**src/rtl/fetch_unit.sv**
```systemverilog
// -----------------------------------------------------------------------------
// fetch_unit
//
// Instruction-fetch stage between the 64-word instruction memory and decode.
// It owns the program counter and drives the memory address combinationally.
// The memory returns registered read data one cycle later. This block pairs
// that data with the address it came from and with a valid flag. Decode
// back-pressure uses a valid/ready handshake. Execute-stage redirects replace
// the instruction currently offered to decode, so wrong-path fetches are
// squashed without inserting bubbles.
//
// Parameters:
//   ADDR_W   instruction word-address width (PC counts words)
//   DATA_W   instruction width
//   RESET_PC PC loaded on reset
//
// Ports:
//   clk           rising-edge clock
//   rst           asynchronous, active-high reset
//   imem_addr     address to instruction memory (combinational)
//   imem_data     registered read data from instruction memory
//   redirect      execute requests a PC change this cycle
//   redirect_pc   redirect target word address
//   id_valid      id_inst/id_pc hold a valid instruction
//   id_ready      decode accepts this cycle
//   id_inst       instruction to decode (passes imem_data straight through)
//   id_pc         address of id_inst
//   perf_fetched  accepted-instruction count
//   perf_stalls   back-pressure cycle count
//
// Build option:
//   FETCH_PERF_CNT_EN  when defined, builds saturating 16-bit performance
//                      counters. When undefined, perf_fetched and perf_stalls
//                      are tied to zero.
// -----------------------------------------------------------------------------
module fetch_unit #(
  parameter int                ADDR_W   = 6,
  parameter int                DATA_W   = 32,
  parameter logic [ADDR_W-1:0] RESET_PC = '0
) (
  input  logic              clk,
  input  logic              rst,
  output logic [ADDR_W-1:0] imem_addr,
  input  logic [DATA_W-1:0] imem_data,
  input  logic              redirect,
  input  logic [ADDR_W-1:0] redirect_pc,
  output logic              id_valid,
  input  logic              id_ready,
  output logic [DATA_W-1:0] id_inst,
  output logic [ADDR_W-1:0] id_pc,
  output logic [15:0]       perf_fetched,
  output logic [15:0]       perf_stalls
);

  localparam logic [ADDR_W-1:0] PC_ONE = ADDR_W'(1);

  logic [ADDR_W-1:0] pc_q;
  logic [ADDR_W-1:0] cur_pc_q;
  logic              valid_q;
  logic              stall;

  // A redirect always wins over back-pressure. The instruction on the decode
  // port is discarded whether or not decode is ready.
  assign stall = valid_q && !id_ready && !redirect;

  assign id_pc    = cur_pc_q;
  assign id_valid = valid_q;
  assign id_inst  = imem_data;

  // Address selection. A stall re-reads the address being presented so the
  // registered memory output keeps showing the same word. Without the
  // re-read, imem_data would advance under a held id_pc.
  always_comb begin
    imem_addr = pc_q;
    if (redirect) begin
      imem_addr = redirect_pc;
    end else if (stall) begin
      imem_addr = cur_pc_q;
    end
  end

  // PC pipeline. cur_pc_q tracks the address the memory is returning this
  // cycle. pc_q is the next address to request. Increments wrap modulo
  // 2^ADDR_W through natural overflow.
  always_ff @(posedge clk or posedge rst) begin
    if (rst) begin
      pc_q     <= RESET_PC;
      cur_pc_q <= RESET_PC;
      valid_q  <= 1'b0;
    end else if (redirect) begin
      cur_pc_q <= redirect_pc;
      pc_q     <= redirect_pc + PC_ONE;
      valid_q  <= 1'b1;
    end else if (!stall) begin
      cur_pc_q <= pc_q;
      pc_q     <= pc_q + PC_ONE;
      valid_q  <= 1'b1;
    end
  end

`ifdef FETCH_PERF_CNT_EN
  logic        transfer;
  logic [15:0] fetched_q;
  logic [15:0] stalls_q;

  // A transfer is a handshake that a simultaneous redirect does not cancel.
  assign transfer = valid_q && id_ready && !redirect;

  // Saturating event counters. Each counter holds at all-ones instead of
  // wrapping, so a long run never reads as a small count.
  always_ff @(posedge clk or posedge rst) begin
    if (rst) begin
      fetched_q <= '0;
      stalls_q  <= '0;
    end else begin
      if (transfer && (fetched_q != 16'hFFFF)) begin
        fetched_q <= fetched_q + 16'd1;
      end
      if (stall && (stalls_q != 16'hFFFF)) begin
        stalls_q <= stalls_q + 16'd1;
      end
    end
  end

  assign perf_fetched = fetched_q;
  assign perf_stalls  = stalls_q;
`else
  assign perf_fetched = '0;
  assign perf_stalls  = '0;
`endif

endmodule

```
**config.mk**
```make
export PLATFORM = ihp-sg13g2
export DESIGN_NAME = fetch_unit
export DESIGN_NICKNAME = d
export VERILOG_FILES = /design/src/rtl/fetch_unit.sv
export SDC_FILE = /design/constraint.sdc
export NUM_CORES = 1
export LEC_CHECK = 0
export ABC_AREA = 1
export BUFFER_PORTS_ARGS = -buffer_cell sg13g2_buf_2
export CORE_MARGIN = 20
export CORE_UTILIZATION = 40
export DETAILED_ROUTE_END_ITERATION = 6
export PLACE_DENSITY = 0.9
export SYNTH_ARGS = -nofsm -noshare
export SYNTH_HDL_FRONTEND = slang
export SYNTH_SLANG_ARGS = --single-unit
```
**constraint.sdc**
```tcl
create_clock -name clk -period 2.2 [get_ports clk]
set_clock_uncertainty 0.15 [all_clocks]
set_input_delay 0.44 -clock clk [delete_from_list [all_inputs] [get_ports clk]]
set_output_delay 0.44 -clock clk [all_outputs]
set_load 0.01 [all_outputs]
```
==> results.yml <==
status:
  status: "finished clean"
floorplanning:
  start_util: 0.438
  ios: 119
  die_y_um: 106
  die_w_um: 106
  core.rowCount: 16
  nWellTaps: 0
  core-area_mm2: 0.00395
  design.die.area_mm2: 0.0112
placed_design:
  finalWeightedCongestion: 0.536
  io_buffers: 22
  dp_cells: 135
  dp_slack_ns: 0.344
  hpwl_um: 2840
grt:
  grt_pass1_vias: 664
  grt_pass1_wl_um: 4680
  antenna_found_initial: 0
  overflow: 0
  grt_max_degree: 9
  grtUsageTotal: 0.0403
detailed_routing:
  num_vias: 617
  drtIter0Drc: 35
  final_antenna_net_count: 0
  vias_per_cell: 4.44
  first_pass_iters: 4
  drc_errors: 0
  wl_per_cell_um: 23.2
  wl_um: 3230
critical_path:
  crit_path_start_kind: "input pin"
  critPathMostFrequentCell: "buf_2"
  r2r-start: "id_valid"
  cp.required_ns: 1.61
  cp_slowest_stage_delay_ns: 0.19
  cp-end-kind: "output port"
  crit_arrival_ns: 1.26
  cp_slowest_cell: "mux2_1"
  crit_fanout: 7
  crit_type: "input pin to output port"
  critPathTopFamily: "buffers and inverters"
  path_cells: "buf_2, nor2_1, inv_1, nor2_2, buf_1, mux2_1, buf_2"
  setup.worst_path.start: "id_ready"
  path_buf_inv: 4
pwr:
  finalPower_mw: 0.556
  p_clk_frac: 0.137
  seqPwrFrac: 0.662
  p_leak_nw: 148
  swShare: 0.226
  power_density_mw_per_mm2: 328
  peakVddDrop_mv: 6.12
  comb_power_share: 0.201
  power.switching_mw: 0.126
  p_int_mw: 0.431
layout:
  seq_area_um2: 637
  drive_gt1_frac: 0.259
  fin_cells: 139
  num-nets-final: 182
  multi_input_area_um2: 479
  diodes: 0
  fillers: 248
  area_growth_pct: -1.89
clock_tree:
  cts_tree: "done"
  hold_buffers: 0
  clk_pin_slew_worst_paths_ns: 0.07
  htree_levels: 1
  clock_latency_ns: 0.17
  cts_sinks: 13
  clock_path_buffers: 2
  cts_buffers: 3
  cts_setup_buffers: 0
  cts_root_buf: "buf_2"
  cts_resized: 0
sta:
  fin_tns_setup_ns: 0
  setup-violations-final: 0
  hold_ws_ns: 0.166
  hold_viol_final: 0
  worst-slew-pin-transition_ns: 0.217
  slew_headroom: 0.913
  grt_setup_unrepaired: "false"
  finalCriticalPeriod_ns: 1.85
  fmax_mhz: 541
  finalWorstSetupSlack_ns: 0.353
  drv_fanout: 0
  slew_violations: 0
  finalCritPeriodShare: 0.840
worst_hold_path:
  hp-class: "flip-flop to flip-flop"
  hold_start: "pc_q[4]"
flow_run:
  drv_cap: 0
logic_synthesis:
  yosysTopAreaCellShare: 0.368
  synth_area_per_cell_um2: 12.0
  ys_warn_count: 1
  synth_seq_cells: 13
  syn_inst: 144
  synth_compound_area_frac: 0.0724
  synth-simple-area-share: 0.177
  syn-cell-area_mm2: 0.00173
  synth_top_cells_by_count: "64 x buf_1, 13 x dfrbpq_1, 13 x nand2_1"
  synthDistinctLibCells: 23
  synth_area_leaders: "dfrbpq_1 37%, buf_1 27%, nand2_1 5.5%"
  yosysTopAreaCell: "dfrbpq_1"
  synth-xor-area-share: 0.0168
  yosysMostFrequentCell: "buf_1"
  seq_area_frac_synth: 0.368
  synth_comb_area_leader: "buffers and inverters"
  muxShareOfSynthArea: 0.0105
  synth_ff_type: "dfrbpq_1"
-- flip-flops by register name, summed over array words and instances, names as in the netlist --
signal and flops:
id_pc 6, pc_q 6, id_valid 1
-- per-layer routing --
metal   routed length (um)  share of wire  track usage  vias to the layer above
Metal4                  36          0.011      0.00177                        0
Metal1                   -              -            -                      342
Metal3                1460           0.45       0.0651                        9
Metal5                   0              0            0                        -
Metal2                1730           0.54       0.0989                      266
-- cell usage in the layout (no fill, tap or decap), drive strengths merged --
cell    synthesis  final
tielo           1     32
buf            66     29
nand2          19     19
dfrbpq         13     13
inv            12     13
o21ai           6      6
nor2            6      6
a21oi           5      5
nand3           4      4
nand2b          2      2
nor2b           2      2
a21o            2      2
xnor2           2      2
and2            1      1
nor3            1      1
mux2            1      1
tiehi           1      1
-- area by class of cell --
cell class | count | share of cell area
flip-flops and latches | 13 | 0.375
multi-input cells | 51 | 0.282
tie cells | 33 | 0.141
repair buffers | 26 | 0.135
inverters | 12 | 0.0471
clock buffers | 3 | 0.0160
clock inverters | 1 | 0.00321
-- logic make-up after synthesis --
group	after synthesis
xor+xnor	2
mux	1
buf+inv	78
simple gates	35
other cells	2
flops	13
compound gates	13
-- metrics by stage --
stage                      util  instance area [um^2]
after global routing      0.430                  1700
after global placement    0.421                  1660
final                     0.430                  1700
after CTS                 0.430                  1700
after floorplan               -                  1950
after detailed placement  0.421                  1660
-- power groups by stage --
stage	registers [mW]	clock network [mW]	logic, mW
3_5_place_dp	0.375	0	0.111
3_3_place_gp	0.373	0	0.109
5_1_grt	0.370	0.0917	0.126
6_report	0.368	0.0760	0.112
2_1_floorplan	0.376	0	0.0992
4_1_cts	0.369	0.0806	0.111
-- final timing paths --
kind,endpoint,slack (ns),depth (start not counted)
setup / recovery,imem_addr[1],0.35,7
hold / removal,pc_q[4],0.17,2
setup reg to reg,id_pc[1],1.04,6
hold reg to reg,pc_q[4],0.17,2
max in group asynchronous,id_pc[0],1.19,3
min in group asynchronous,pc_q[4],0.42,2
-- worst min-delay path, delay by kind of cell (launching register included) --
family	cells	cell delay (ns)
compound gates	1	0.06
flops	1	0.20
buf+inv	1	0.03
Note: power is estimated with default switching activity, not from simulation.
